## src/rtl/gblcd_pkg.sv

```systemverilog
// Shared constants, palette, state encoding and pixel types for the Game Boy line output path.
package gblcd_pkg;

    localparam int SRC_W   = 160;
    localparam int HSCALE  = 2;
    localparam int OUT_W   = SRC_W * HSCALE;
    localparam int LRAM_AW = 10;
    localparam int COL_W   = 8;
    localparam int BEAT_W  = 9;
    localparam int REP_W   = (HSCALE > 1) ? $clog2(HSCALE) : 1;

    localparam logic [15:0] PAL_SHADE0 = 16'hFFFF;
    localparam logic [15:0] PAL_SHADE1 = 16'hAD55;
    localparam logic [15:0] PAL_SHADE2 = 16'h52AA;
    localparam logic [15:0] PAL_SHADE3 = 16'h0000;

    typedef enum logic [2:0] {
        IDLE,
        ARM,
        STREAM,
        DRAIN,
        DONE
    } line_state_t;

    typedef struct packed {
        logic [4:0] r;
        logic [5:0] g;
        logic [4:0] b;
    } rgb565_t;

    function automatic rgb565_t shade_to_rgb(input logic [1:0] shade);
        rgb565_t c;
        case (shade)
            2'd0:    c = PAL_SHADE0;
            2'd1:    c = PAL_SHADE1;
            2'd2:    c = PAL_SHADE2;
            default: c = PAL_SHADE3;
        endcase
        return c;
    endfunction

    function automatic rgb565_t dim_rgb(input rgb565_t c);
        rgb565_t d;
        d.r = c.r >> 1;
        d.g = c.g >> 1;
        d.b = c.b >> 1;
        return d;
    endfunction

endpackage

```

## src/rtl/gblcd_skid_buf.sv

```systemverilog
// Two-entry valid/ready skid buffer for RGB565 pixels; flush empties it without touching stored data.
module gblcd_skid_buf
    import gblcd_pkg::*;
(
    input  logic       clk,
    input  logic       rst_n,
    input  logic       flush,
    input  logic       in_valid,
    input  rgb565_t    in_data,
    output logic       out_valid,
    output rgb565_t    out_data,
    input  logic       out_ready,
    output logic [1:0] count
);

    rgb565_t    head_q;
    rgb565_t    tail_q;
    logic [1:0] cnt_q;
    logic       push;
    logic       pop;

    assign push      = in_valid && (cnt_q != 2'd2);
    assign pop       = out_ready && (cnt_q != 2'd0);
    assign out_valid = (cnt_q != 2'd0);
    assign out_data  = head_q;
    assign count     = cnt_q;

    // head_q is always the oldest entry so the consumer sees a stable word until it pops
    always_ff @(posedge clk) begin
        if (!rst_n) begin
            cnt_q  <= 2'd0;
            head_q <= '0;
            tail_q <= '0;
        end else if (flush) begin
            cnt_q <= 2'd0;
        end else begin
            case ({push, pop})
                2'b10: begin
                    if (cnt_q == 2'd0) head_q <= in_data;
                    else               tail_q <= in_data;
                    cnt_q <= cnt_q + 2'd1;
                end
                2'b01: begin
                    head_q <= tail_q;
                    cnt_q  <= cnt_q - 2'd1;
                end
                2'b11: begin
                    if (cnt_q == 2'd1) begin
                        head_q <= in_data;
                    end else begin
                        head_q <= tail_q;
                        tail_q <= in_data;
                    end
                end
                default: ;
            endcase
        end
    end

endmodule

```

## src/rtl/gblcd_line_out.sv

```systemverilog
// Reads one 160-pixel row from the line RAM, maps shades to RGB565, replicates horizontally and streams it.
// Optional scanline dimming of even_line rows is enabled with `define GBLCD_SCANLINE_DIM_EN.
module gblcd_line_out
    import gblcd_pkg::*;
(
    input  logic               clk,
    input  logic               rst_n,
    input  logic               frame,
    input  logic [7:0]         rrow,
    input  logic               r_row_inc,
    input  logic               even_line,
    output logic [LRAM_AW-1:0] lram_ra,
    input  logic [1:0]         lram_do,
    output logic               line_done,
    output logic [15:0]        pix_data,
    output logic               pix_valid,
    input  logic               pix_ready,
    output logic               pix_sol,
    output logic               req_ovf
);

    line_state_t       state;
    logic [1:0]        row_q;
    logic [1:0]        pend_row;
    logic [COL_W-1:0]  col;
    logic [REP_W-1:0]  rep;
    logic [BEAT_W-1:0] beat_cnt;
    logic              pending;
    logic              pend_cap;
    logic              use_pend;
    logic              rd_vld;
    logic [1:0]        buf_cnt;
    logic [1:0]        inflight;
    logic              issue;
    logic              accept;
    logic              last_rep;
    logic              pop;
    logic              buf_valid;
    rgb565_t           rd_rgb;
    rgb565_t           buf_out;
    logic              unused_inputs;

    // A read is only launched when its data is guaranteed a free slot on arrival
    assign inflight  = buf_cnt + {1'b0, rd_vld};
    assign issue     = (state == STREAM) && (inflight <= 2'd1);
    assign accept    = buf_valid && pix_ready;
    assign last_rep  = (rep == REP_W'(HSCALE - 1));
    assign pop       = accept && last_rep;
    assign lram_ra   = {row_q, col};
    assign pix_valid = buf_valid;
    assign pix_data  = buf_out;
    assign pix_sol   = buf_valid && (beat_cnt == '0);

`ifdef GBLCD_SCANLINE_DIM_EN
    logic line_dim;
    logic pend_dim;

    always_ff @(posedge clk) begin
        if (!rst_n) begin
            line_dim <= 1'b0;
            pend_dim <= 1'b0;
        end else if (!frame) begin
            if (r_row_inc && (state != IDLE) && !pending) pend_dim <= even_line;
            if ((state == IDLE) && !pending && r_row_inc) line_dim <= even_line;
            if ((state == ARM) && use_pend)               line_dim <= pend_dim;
        end
    end

    assign rd_rgb        = line_dim ? dim_rgb(shade_to_rgb(lram_do)) : shade_to_rgb(lram_do);
    assign unused_inputs = ^rrow[7:2];
`else
    assign rd_rgb        = shade_to_rgb(lram_do);
    assign unused_inputs = ^{rrow[7:2], even_line};
`endif

    gblcd_skid_buf u_skid (
        .clk       (clk),
        .rst_n     (rst_n),
        .flush     (frame),
        .in_valid  (rd_vld),
        .in_data   (rd_rgb),
        .out_valid (buf_valid),
        .out_data  (buf_out),
        .out_ready (pop),
        .count     (buf_cnt)
    );

    // A request arriving while busy is parked; its row is captured the cycle after, when rrow is valid
    always_ff @(posedge clk) begin
        if (!rst_n) begin
            state     <= IDLE;
            row_q     <= 2'd0;
            pend_row  <= 2'd0;
            col       <= '0;
            rep       <= '0;
            beat_cnt  <= '0;
            pending   <= 1'b0;
            pend_cap  <= 1'b0;
            use_pend  <= 1'b0;
            rd_vld    <= 1'b0;
            line_done <= 1'b0;
            req_ovf   <= 1'b0;
        end else if (frame) begin
            state     <= IDLE;
            col       <= '0;
            rep       <= '0;
            beat_cnt  <= '0;
            pending   <= 1'b0;
            pend_cap  <= 1'b0;
            use_pend  <= 1'b0;
            rd_vld    <= 1'b0;
            line_done <= 1'b0;
            req_ovf   <= 1'b0;
        end else begin
            line_done <= 1'b0;
            rd_vld    <= issue;
            if (issue) col <= col + 1'b1;
            if (accept) begin
                rep      <= last_rep ? '0 : rep + 1'b1;
                beat_cnt <= beat_cnt + 1'b1;
            end
            if (pend_cap) begin
                pend_row <= rrow[1:0];
                pend_cap <= 1'b0;
            end
            if (r_row_inc && !((state == IDLE) && !pending)) begin
                if (pending) begin
                    req_ovf <= 1'b1;
                end else begin
                    pending  <= 1'b1;
                    pend_cap <= 1'b1;
                end
            end

            case (state)
                IDLE: begin
                    if (pending) begin
                        state    <= ARM;
                        use_pend <= 1'b1;
                        pending  <= 1'b0;
                    end else if (r_row_inc) begin
                        state    <= ARM;
                        use_pend <= 1'b0;
                    end
                end
                ARM: begin
                    row_q    <= use_pend ? pend_row : rrow[1:0];
                    col      <= '0;
                    rep      <= '0;
                    beat_cnt <= '0;
                    state    <= STREAM;
                end
                STREAM: begin
                    if (issue && (col == COL_W'(SRC_W - 1))) state <= DRAIN;
                end
                DRAIN: begin
                    if (accept && (beat_cnt == BEAT_W'(OUT_W - 1))) begin
                        state     <= DONE;
                        line_done <= 1'b1;
                    end
                end
                DONE: begin
                    if (pending) begin
                        state    <= ARM;
                        use_pend <= 1'b1;
                        pending  <= 1'b0;
                    end else begin
                        state <= IDLE;
                    end
                end
                default: state <= IDLE;
            endcase
        end
    end

endmodule

```

## config.mk

```make
export PLATFORM = asap7
export DESIGN_NAME = gblcd_line_out
export DESIGN_NICKNAME = d
export VERILOG_FILES = /design/src/rtl/gblcd_pkg.sv /design/src/rtl/gblcd_skid_buf.sv /design/src/rtl/gblcd_line_out.sv
export SDC_FILE = /design/constraint.sdc
export NUM_CORES = 1
export LEC_CHECK = 0
export ABC_CLOCK_PERIOD_IN_PS = 320
export BUFFER_PORTS_ARGS = -buffer_cell BUFx4_ASAP7_75t_R
export CAP_MARGIN = 15
export CORE_MARGIN = 1
export CORE_UTILIZATION = 25
export CORNER = TC
export CTS_BUF_LIST = BUFx8_ASAP7_75t_R
export CTS_CLUSTER_DIAMETER = 25
export CTS_CLUSTER_SIZE = 28
export DETAILED_ROUTE_END_ITERATION = 8
export GPL_ROUTABILITY_DRIVEN = 0
export PLACE_DENSITY = 0.5
export SYNTH_ARGS = -nofsm -noshare
export SYNTH_HDL_FRONTEND = slang
export SYNTH_SLANG_ARGS = --single-unit
```

## constraint.sdc

```tcl
# times in ps, capacitances in fF
create_clock -name clk -period 320 [get_ports clk]
set_clock_uncertainty 20 [all_clocks]
set_input_delay 32 -clock clk [delete_from_list [all_inputs] [get_ports clk]]
set_output_delay 32 -clock clk [all_outputs]
set_load 0.5 [all_outputs]
```

==> results.yml, run 1 <==
route:
  vias: 1867
  wl_per_cell_um: 1.43
  wl_m4_um: 51
  m2_length_um: 206
  first_iter_violations: 65
  route.top_layer_used: "M5"
  drc: 0
  final_antenna_net_count: 0
  drt_pass1_iterations: 3
  postRouteWirelength_um: 478
  viasPerCell: 5.57
  dr_wl_m3_um: 207
timing:
  worst_pin_slew_ps: 68.3
  timing.final.crit_share_pct: 96.1
  finalSetupViolCount: 0
  maxSlewViolCount: 0
  maxSlewHeadroom_pct: 78.7
  rsz0062_at_grt: "no"
  hold_viol_final: 0
  max_freq_ghz: 3.25
  fin_ws_ps: 12.5
  period_minus_slack_ps: 308
  setup_tns_ps: 0
clocking:
  path_clk_slew_ps: 14
  clock-root-buffer: "BUFx8"
  clk_latency_ps: 47
  numCtsBuffers: 5
  tritoncts: "done"
  post_cts_resized: 0
  htree_levels: 2
  postCtsSetupBuffers: 0
  numClockSinks: 37
  cts_buffer_depth: 2
synth:
  synth_fp_nets: 240
  synth_cell_type_count: 22
  synth_xor_area_share_pct: 2.41
  synth-simple-area-share_pct: 32.2
  synth_comb_area_leader: "simple AND/OR/NAND/NOR gates"
  postSynthAreaPerCell_um2: 0.121
  ys_seq_area_share_pct: 39.7
  synthAdderAreaFrac_pct: 0
  synth_compound_area_share_pct: 15.5
  yosys_register_bits: 37
  syn_inst: 224
  yosys_warnings: 1
  synth_area_um2: 27.2
finish:
  fillers: 528
  final_layout_size_suffix_gt1_share_pct: 32.0
  area_delta_synth_final_pct: 23.2
  nNetsFinal: 274
  insertedDiodeCount: 0
  instances_no_fill: 335
power:
  p_leak_nw: 34.4
  comb_power_share_pct: 6.0
  internal_power_mw: 0.201
  swShare_pct: 21.3
  peakVddDrop_uv: 2030
  switching_power_mw: 0.0545
  power.density_nw_per_um2: 7630
  clock_power_share_pct: 39.4
  seq_power_share_pct: 54.6
critical_path:
  worstPathRequired_ps: 268
  cp_num_buf_inv: 2
  crit_top_cell: "AND4x1"
  path_cells: "AND2x4 -> INVx1 -> AND4x1 -> AND4x1 -> BUFx4"
  r2r_setup_slack_ps: 25
  critPathTopFamily: "simple AND/OR/NAND/NOR gates"
  start_kind: "flip-flop"
  critical-path-slowest-cell: "DFFHQNx1"
  end_kind: "output pin"
  critPathKind: "reg -> out"
  slowest_delay_ps: 66
  crit_path_max_fanout: 6
  cp_data_arrival_time_ps: 256
grt:
  grt_overflow: 0
  grtUsageTotal_pct: 3.96
  grt_pass1_wl_um: 798
  grt_max_degree: 12
  grt_pass1_vias: 1838
place:
  numPortBuffers: 38
  hpwl_um: 371
  pre_cts_slack_ps: 25.0
  dp.cells: 324
floorplan:
  initial_utilization_pct: 25.6
  rows: 38
  dieArea_um2: 154
  core_um2: 106
  die_y_um: 12.4
  io_pins: 46
  die_x_um: 12.4
hold_path:
  hp-class: "in -> reg"
run_status:
  status: "complete, no violations"
job:
  cap_violations: 0
==> power by group through the flow <==
stage,sequential (mW),clock [mW],combinational (mW)
after detailed placement,0.144,0,0.0147
after CTS,0.140,0.103,0.0155
after global routing,0.139,0.107,0.0163
after global placement,0.144,0,0.0148
final,0.140,0.101,0.0152
after floorplan,0.144,0,0.00949
==> kinds of logic after synthesis <==
family | Yosys count
flip-flops | 37
XOR/XNOR | 4
AO/OA/AOI/OAI | 38
AND/OR/NAND/NOR | 96
buffers and inverters | 49
==> cell type report <==
type / count / area (µm²) / area share (%)
Multi-Input combinational cell: 138 / 13.6 / 40.7
Timing Repair Buffer: 46 / 4.53 / 13.5
Clock inverter: 3 / 0.131 / 0.392
Sequential cell: 37 / 10.8 / 32.2
Tap cell: 76 / 2.22 / 6.62
Clock buffer: 5 / 0.875 / 2.61
Inverter: 30 / 1.31 / 3.92
==> registers in the layout (all words and copies together) (netlist names), 2 cells and up <==
| register | cells |
|---|---|
| beat_cnt | 9 |
| col | 8 |
| pend_row | 2 |
| row_q | 2 |
| state | 3 |
| u_skid.count | 2 |
| u_skid.out_data | 2 |
| u_skid.tail_q | 2 |
==> path summary, 6_finish.rpt <==
check                              endpoint  cells past startpoint       startpoint
worst max-delay path                pix_sol                      5  u_skid.count[1]
worst min register to register     pend_cap                      1          pending
worst max register to register  beat_cnt[8]                      5      beat_cnt[1]
worst min-delay path            pend_row[0]                      2          rrow[0]
==> synthesized netlist by cell type <==
master,number,area [µm²]
AOI21x1,2,0.233
AND2x2,6,0.525
BUFx6f,1,0.146
OR2x2,5,0.437
NOR2x1,10,0.875
OA21x2,5,0.510
OR3x1,12,1.05
INVx1,30,1.31
OR5x1,3,0.350
AO211x2,2,0.467
OR4x1,5,0.510
BUFx2,18,1.31
AO21x1,13,1.14
DFFHQNx1,37,10.8
XNOR2x1,1,0.175
OAI21x1,7,0.816
AND2x4,2,0.292
AND3x1,23,2.01
AND4x1,6,0.612
XOR2x2,3,0.481
NAND2x1,24,2.10
OA211x2,9,1.05
==> timing repair <==
action / in CTS / in global routing
endpoints found under the setup margin: 0 / 0
hold buffers: 3 / 0
endpoints found under the hold margin: 3 / 0
==> metal layers <==
metal	vias up	track usage (%)
M3	88	7.16
M6	0	0
M7	-	0
M1	804	-
M5	0	1.33
M2	957	8.99
M4	18	2.05
==> per-stage QoR <==
step	hold WS (ps)	area, µm²	power, mW	utilization, %
3_3_place_gp	44.5	32.3	0.159	30.3
6_report	5.44	33.5	0.256	31.5
2_1_floorplan	14.8	27.2	0.153	-
3_5_place_dp	44.8	32.3	0.159	30.3
5_1_grt	4.71	33.5	0.262	31.5
4_1_cts	4.37	33.5	0.258	31.5
==> layout by cell type, fill, tap and decap left out, drive strengths merged, types with 5 or more instances in the layout <==
master | netlist | final
OR2 | 5 | 5
OAI21 | 7 | 7
AND3 | 23 | 23
OA211 | 9 | 9
AO21 | 13 | 13
AND4 | 6 | 6
NOR2 | 10 | 10
OR4 | 5 | 5
OR3 | 12 | 12
AND2 | 8 | 8
BUF | 19 | 51
DFFHQN | 37 | 37
INV | 30 | 33
OA21 | 5 | 5
NAND2 | 24 | 24
Note: power is estimated with default switching activity, not from simulation.
==> run 2, diff against run 1 <==
--- a/config.mk
+++ b/config.mk
@@ -17,6 +17,7 @@
 export DETAILED_ROUTE_END_ITERATION = 8
 export GPL_ROUTABILITY_DRIVEN = 0
 export PLACE_DENSITY = 0.5
+export RECOVER_POWER = 100
 export SYNTH_ARGS = -nofsm -noshare
 export SYNTH_HDL_FRONTEND = slang
 export SYNTH_SLANG_ARGS = --single-unit
==> run 2 against run 1 <==
Maximum frequency is 0.37% higher. Cell count is the same. Flip-flop and latch count stayed put. Sequential power barely moved. Hold slack about the same. Combinational power about the same. Register-to-register slack barely moved. Global-route usage stayed put. Routed wire length fell by 0.42%. Final area decreased by 0.13%. Critical path type unchanged. Critical endpoint unchanged.
==> results.yml, run 2 (synthesis results as in run 1) <==
route:
  wl_per_cell_um: 1.42
  wl_m4_um: 51
  m2_length_um: 205
  first_iter_violations: 64
  postRouteWirelength_um: 476
  drc: 0
  drt_pass1_iterations: 3
  dr_wl_m3_um: 206
  vias: 1858
  viasPerCell: 5.55
  final_antenna_net_count: 0
finish:
  mostFrequentLayoutCell: "BUFx4"
  largest_reg_flops: 9
  regMostFlops: "beat_cnt"
  mostFrequentLayoutCells: "38 x BUFx4, 37 x DFFHQNx1, 33 x INVx1, 24 x NAND2x1, 23 x AND3x1"
  insertedDiodeCount: 0
  fillers: 529
  final_layout_size_suffix_gt1_share_pct: 32.0
  fin_area_um2: 33.4
  largestRegisters: "beat_cnt x9, col x8, state x3"
  area_delta_synth_final_pct: 23.0
  nNetsFinal: 274
place:
  hpwl_um: 371
  post_dp_cell_area_um2: 32.3
  numPortBuffers: 38
power:
  power.density_nw_per_um2: 7630
  p_leak_nw: 34.2
  peakVddDrop_uv: 2020
grt:
  m4_usage_pct: 2.05
  grt_max_degree: 12
  grt_use_m2_pct: 8.99
  grt_util_m3_pct: 7.16
  grtUsageTotal_pct: 3.96
  grt_overflow: 0
  grt_pass1_wl_um: 798
  busiest_layer: "M2"
  grt_pass1_vias: 1838
critical_path:
  cp_data_arrival_time_ps: 254
  worstPathRequired_ps: 268
  critPathKind: "reg -> out"
  path_cells: "AND2x4 -> INVx1 -> AND4x1 -> AND4x1 -> BUFx4"
  critPathTopFamily: "simple AND/OR/NAND/NOR gates"
  crit_top_cell: "AND4x1"
  critical-path-slowest-cell: "DFFHQNx1"
  end_kind: "output pin"
  crit_path_max_fanout: 6
  cp_num_buf_inv: 2
  slowest_delay_ps: 66
  start_kind: "flip-flop"
floorplan:
  dieArea_um2: 154
  rows: 38
  core_um2: 106
  die_y_um: 12.4
  initial_utilization_pct: 25.6
  die_x_um: 12.4
  io_pins: 46
clocking:
  clk_latency_ps: 47
  tritoncts: "done"
  post_cts_resized: 0
  htree_levels: 2
  numCtsBuffers: 5
  path_clk_slew_ps: 14
  clock-root-buffer: "BUFx8"
  numClockSinks: 37
  cts_buffer_depth: 2
timing:
  max_freq_ghz: 3.26
  finalSetupViolCount: 0
  timing.final.crit_share_pct: 95.7
  rsz0062_at_grt: "no"
  maxSlewHeadroom_pct: 78.9
  maxSlewViolCount: 0
  worst_pin_slew_ps: 67.5
  hold_viol_final: 0
  setup_tns_ps: 0
  period_minus_slack_ps: 306
job:
  cap_violations: 0
run_status:
  status: "complete, no violations"
hold_path:
  hp-class: "in -> reg"
==> run 2: cell types whose count changed in the layout (fill, tap and decap cells not counted) <==
cell	change
BUFx2	+3
BUFx3	-3
==> run 2: per-stage QoR <==
| stage | hold WS [ps] | utilization, % | instances | setup slack (ps) | power, mW |
|---|---|---|---|---|---|
| after floorplan | 14.8 | - | 224 | 26.4 | 0.153 |
| after global routing | 4.71 | 31.4 | 335 | 2.27 | 0.262 |
| after global placement | 44.5 | 30.3 | 324 | 24.5 | 0.159 |
| after detailed placement | 44.8 | 30.3 | 324 | 25.0 | 0.159 |
| after CTS | 4.37 | 31.5 | 335 | 9.46 | 0.258 |
| final | 5.45 | 31.4 | 335 | 13.6 | 0.255 |
==> run 2: what timing repair did <==
action | CTS | global route
setup endpoints to repair | 0 | 0
setup buffers | 0 | 0
endpoints found under the hold margin | 3 | 0
hold buffers | 3 | 0
==> run 2: area by class of cell <==
class / instances / area, µm² / share of cell area [%]
Multi-Input combinational cell: 138 / 13.6 / 40.8
Timing Repair Buffer: 46 / 4.49 / 13.4
Inverter: 30 / 1.31 / 3.92
Clock inverter: 3 / 0.131 / 0.392
Clock buffer: 5 / 0.875 / 2.62
Tap cell: 76 / 2.22 / 6.63
Sequential cell: 37 / 10.8 / 32.3
==> run 2: worst reg2reg max path, stage delays in order, from the launching register on <==
cell and delay, ps:
DFFHQNx1 62, OR3x1 37, OR4x1 53, OR5x1 57, XOR2x2 38, AND2x4 18
==> run 2: where the power goes <==
group	switching [mW]	leakage (nW)	total, mW	internal, mW
Combinational	0.00782	24.8	0.0152	0.00732
Sequential	0.000835	8.10	0.140	0.139
Clock	0.0457	1.27	0.101	0.0549
==> run 2: final timing paths <==
check	start	end	slack (ps)	cells past startpoint
hold reg to reg	pending	pend_cap	48	1
hold / removal	rrow[0]	pend_row[0]	5	2
setup / recovery	u_skid.count[1]	pix_sol	14	5
setup reg to reg	beat_cnt[1]	beat_cnt[8]	26	5
==> run 2: routing by layer <==
metal  part of all wire [%]  vias up
M3                       43       81
M1                        -      804
M7                        0        -
M6                        0        0
M2                       43      955
M4                       11       18
M5                      2.7        0
==> run 3, diff against run 2 <==
--- a/config.mk
+++ b/config.mk
@@ -6,7 +6,6 @@
 export NUM_CORES = 1
 export LEC_CHECK = 0
 export ABC_CLOCK_PERIOD_IN_PS = 320
-export BUFFER_PORTS_ARGS = -buffer_cell BUFx4_ASAP7_75t_R
 export CAP_MARGIN = 15
 export CORE_MARGIN = 1
 export CORE_UTILIZATION = 25
@@ -15,9 +14,11 @@
 export CTS_CLUSTER_DIAMETER = 25
 export CTS_CLUSTER_SIZE = 28
 export DETAILED_ROUTE_END_ITERATION = 8
+export DONT_BUFFER_PORTS = 1
 export GPL_ROUTABILITY_DRIVEN = 0
-export PLACE_DENSITY = 0.5
+export PLACE_DENSITY = 0.46
 export RECOVER_POWER = 100
+export SKIP_CTS_REPAIR_TIMING = 1
 export SYNTH_ARGS = -nofsm -noshare
 export SYNTH_HDL_FRONTEND = slang
 export SYNTH_SLANG_ARGS = --single-unit
==> run 3 against run 2 <==
Final area decreased by 8.7%. Clock power increased by 9%. Die area unchanged. Global-route usage down 0.18 points. Critical path type unchanged. First-iteration DRC count decreased by 38%. Total power is 2.5% higher. Critical endpoint unchanged.
==> results.yml, run 3 (synthesis results as in run 1) <==
critical_path:
  cp_data_arrival_time_ps: 240
  crit_path_max_fanout: 6
  worstPathRequired_ps: 268
  start_kind: "flip-flop"
  critPathKind: "reg -> out"
  end_kind: "output pin"
grt:
  grt_overflow: 0
  grtUsageTotal_pct: 3.78
  grt_pass1_vias: 1585
  grt_max_degree: 12
  grt_pass1_wl_um: 741
clocking:
  clock-root-buffer: "BUFx8"
  clk_latency_ps: 48
  tritoncts: "done"
  cts_buffer_depth: 2
  htree_levels: 2
  numCtsBuffers: 5
  path_clk_slew_ps: 15
  numClockSinks: 37
job:
  cap_violations: 0
floorplan:
  rows: 38
  dieArea_um2: 154
  initial_utilization_pct: 25.6
  core_um2: 106
  io_pins: 46
  die_x_um: 12.4
  die_y_um: 12.4
timing:
  whs_ps: 2.17
  period_minus_slack_ps: 292
  worst_pin_slew_ps: 67.7
  maxSlewViolCount: 0
  maxSlewHeadroom_pct: 78.9
  timing.final.crit_share_pct: 91.1
  hold_viol_final: 0
  rsz0062_at_grt: "no"
  max_freq_ghz: 3.43
  finalSetupViolCount: 0
  setup_tns_ps: 0
power:
  clock_power_share_pct: 41.8
  seq_power_share_pct: 53.3
  switching_power_mw: 0.0533
  peakVddDrop_uv: 3080
  p_leak_nw: 27.7
  power.density_nw_per_um2: 8570
  swShare_pct: 20.4
  internal_power_mw: 0.208
  comb_power_share_pct: 4.8
run_status:
  status: "complete, no violations"
place:
  numPortBuffers: 0
  hpwl_um: 349
finish:
  regMostFlops: "beat_cnt"
  nNetsFinal: 249
  final_layout_size_suffix_gt1_share_pct: 25.3
  largestRegisters: "beat_cnt x9, col x8, state x3"
  fillers: 523
  mostFrequentLayoutCell: "DFFHQNx1"
  largest_reg_flops: 9
  area_delta_synth_final_pct: 12.3
  mostFrequentLayoutCells: "37 x DFFHQNx1, 31 x INVx1, 24 x NAND2x1, 23 x AND3x1, 19 x BUFx2"
  insertedDiodeCount: 0
route:
  drc: 0
  m2_length_um: 207
  postRouteWirelength_um: 470
  viasPerCell: 5.74
  wl_m4_um: 41
  final_antenna_net_count: 0
  dr_wl_m3_um: 206
  vias: 1773
  drt_pass1_iterations: 3
  wl_per_cell_um: 1.52
  first_iter_violations: 40
hold_path:
  hp-class: "in -> reg"
run 3: changes by cell type in the layout (fill, tap and decap cells not counted), sizes merged:
cell / delta
BUF: -24
INV: -2
run 3: area by class of cell:
type	count	area [µm²]	share of cell area (%)
sequential	37	10.8	35.3
inverter	30	1.31	4.30
tap	76	2.22	7.26
multi-input combinational	138	13.6	44.4
clock inverter	1	0.0437	0.143
timing repair buffer	21	1.56	5.11
clock buffer	6	1.05	3.44
run 3: stage by stage:
step	setup WS [ps]	utilization, %	instance area (µm²)	std cells	power, mW
after floorplan	26.4	-	27.2	224	0.153
after global placement	32.7	26.8	28.5	287	0.154
after detailed placement	32.4	26.8	28.5	287	0.154
after CTS	28.8	27.8	29.6	294	0.262
after global routing	15.6	28.7	30.5	309	0.269
final	28.4	28.7	30.5	309	0.262
run 3: final timing paths:
check,from,end,slack (ps),cells past startpoint
min reg2reg,beat_cnt[2],beat_cnt[2],50,2
max reg2reg,u_skid.count[1],beat_cnt[8],31,5
min,frame,rd_vld,2,3
max,u_skid.count[1],pix_sol,28,4
run 3: layer usage:
metal	track usage [%]	up-vias	part of all wire, %
M7	0	-	0
M3	6.49	73	44
M6	0	0	0
M2	8.80	930	44
M1	-	753	-
M5	1.36	0	2.8
M4	2.08	17	8.7
run 3: worst max-delay path, stage by stage (launching register included):
cell and delay [ps]:
DFFHQNx1 64, AND2x2 36, INVx1 24, AND4x1 34
AND4x1 32
run 3: power groups by stage:
stage	sequential, mW	clock [mW]	combinational [mW]
after floorplan	0.144	0	0.00949
final	0.140	0.110	0.0127
after global placement	0.144	0	0.00984
after detailed placement	0.144	0	0.00990
after CTS	0.140	0.113	0.00991
after global routing	0.139	0.116	0.0135
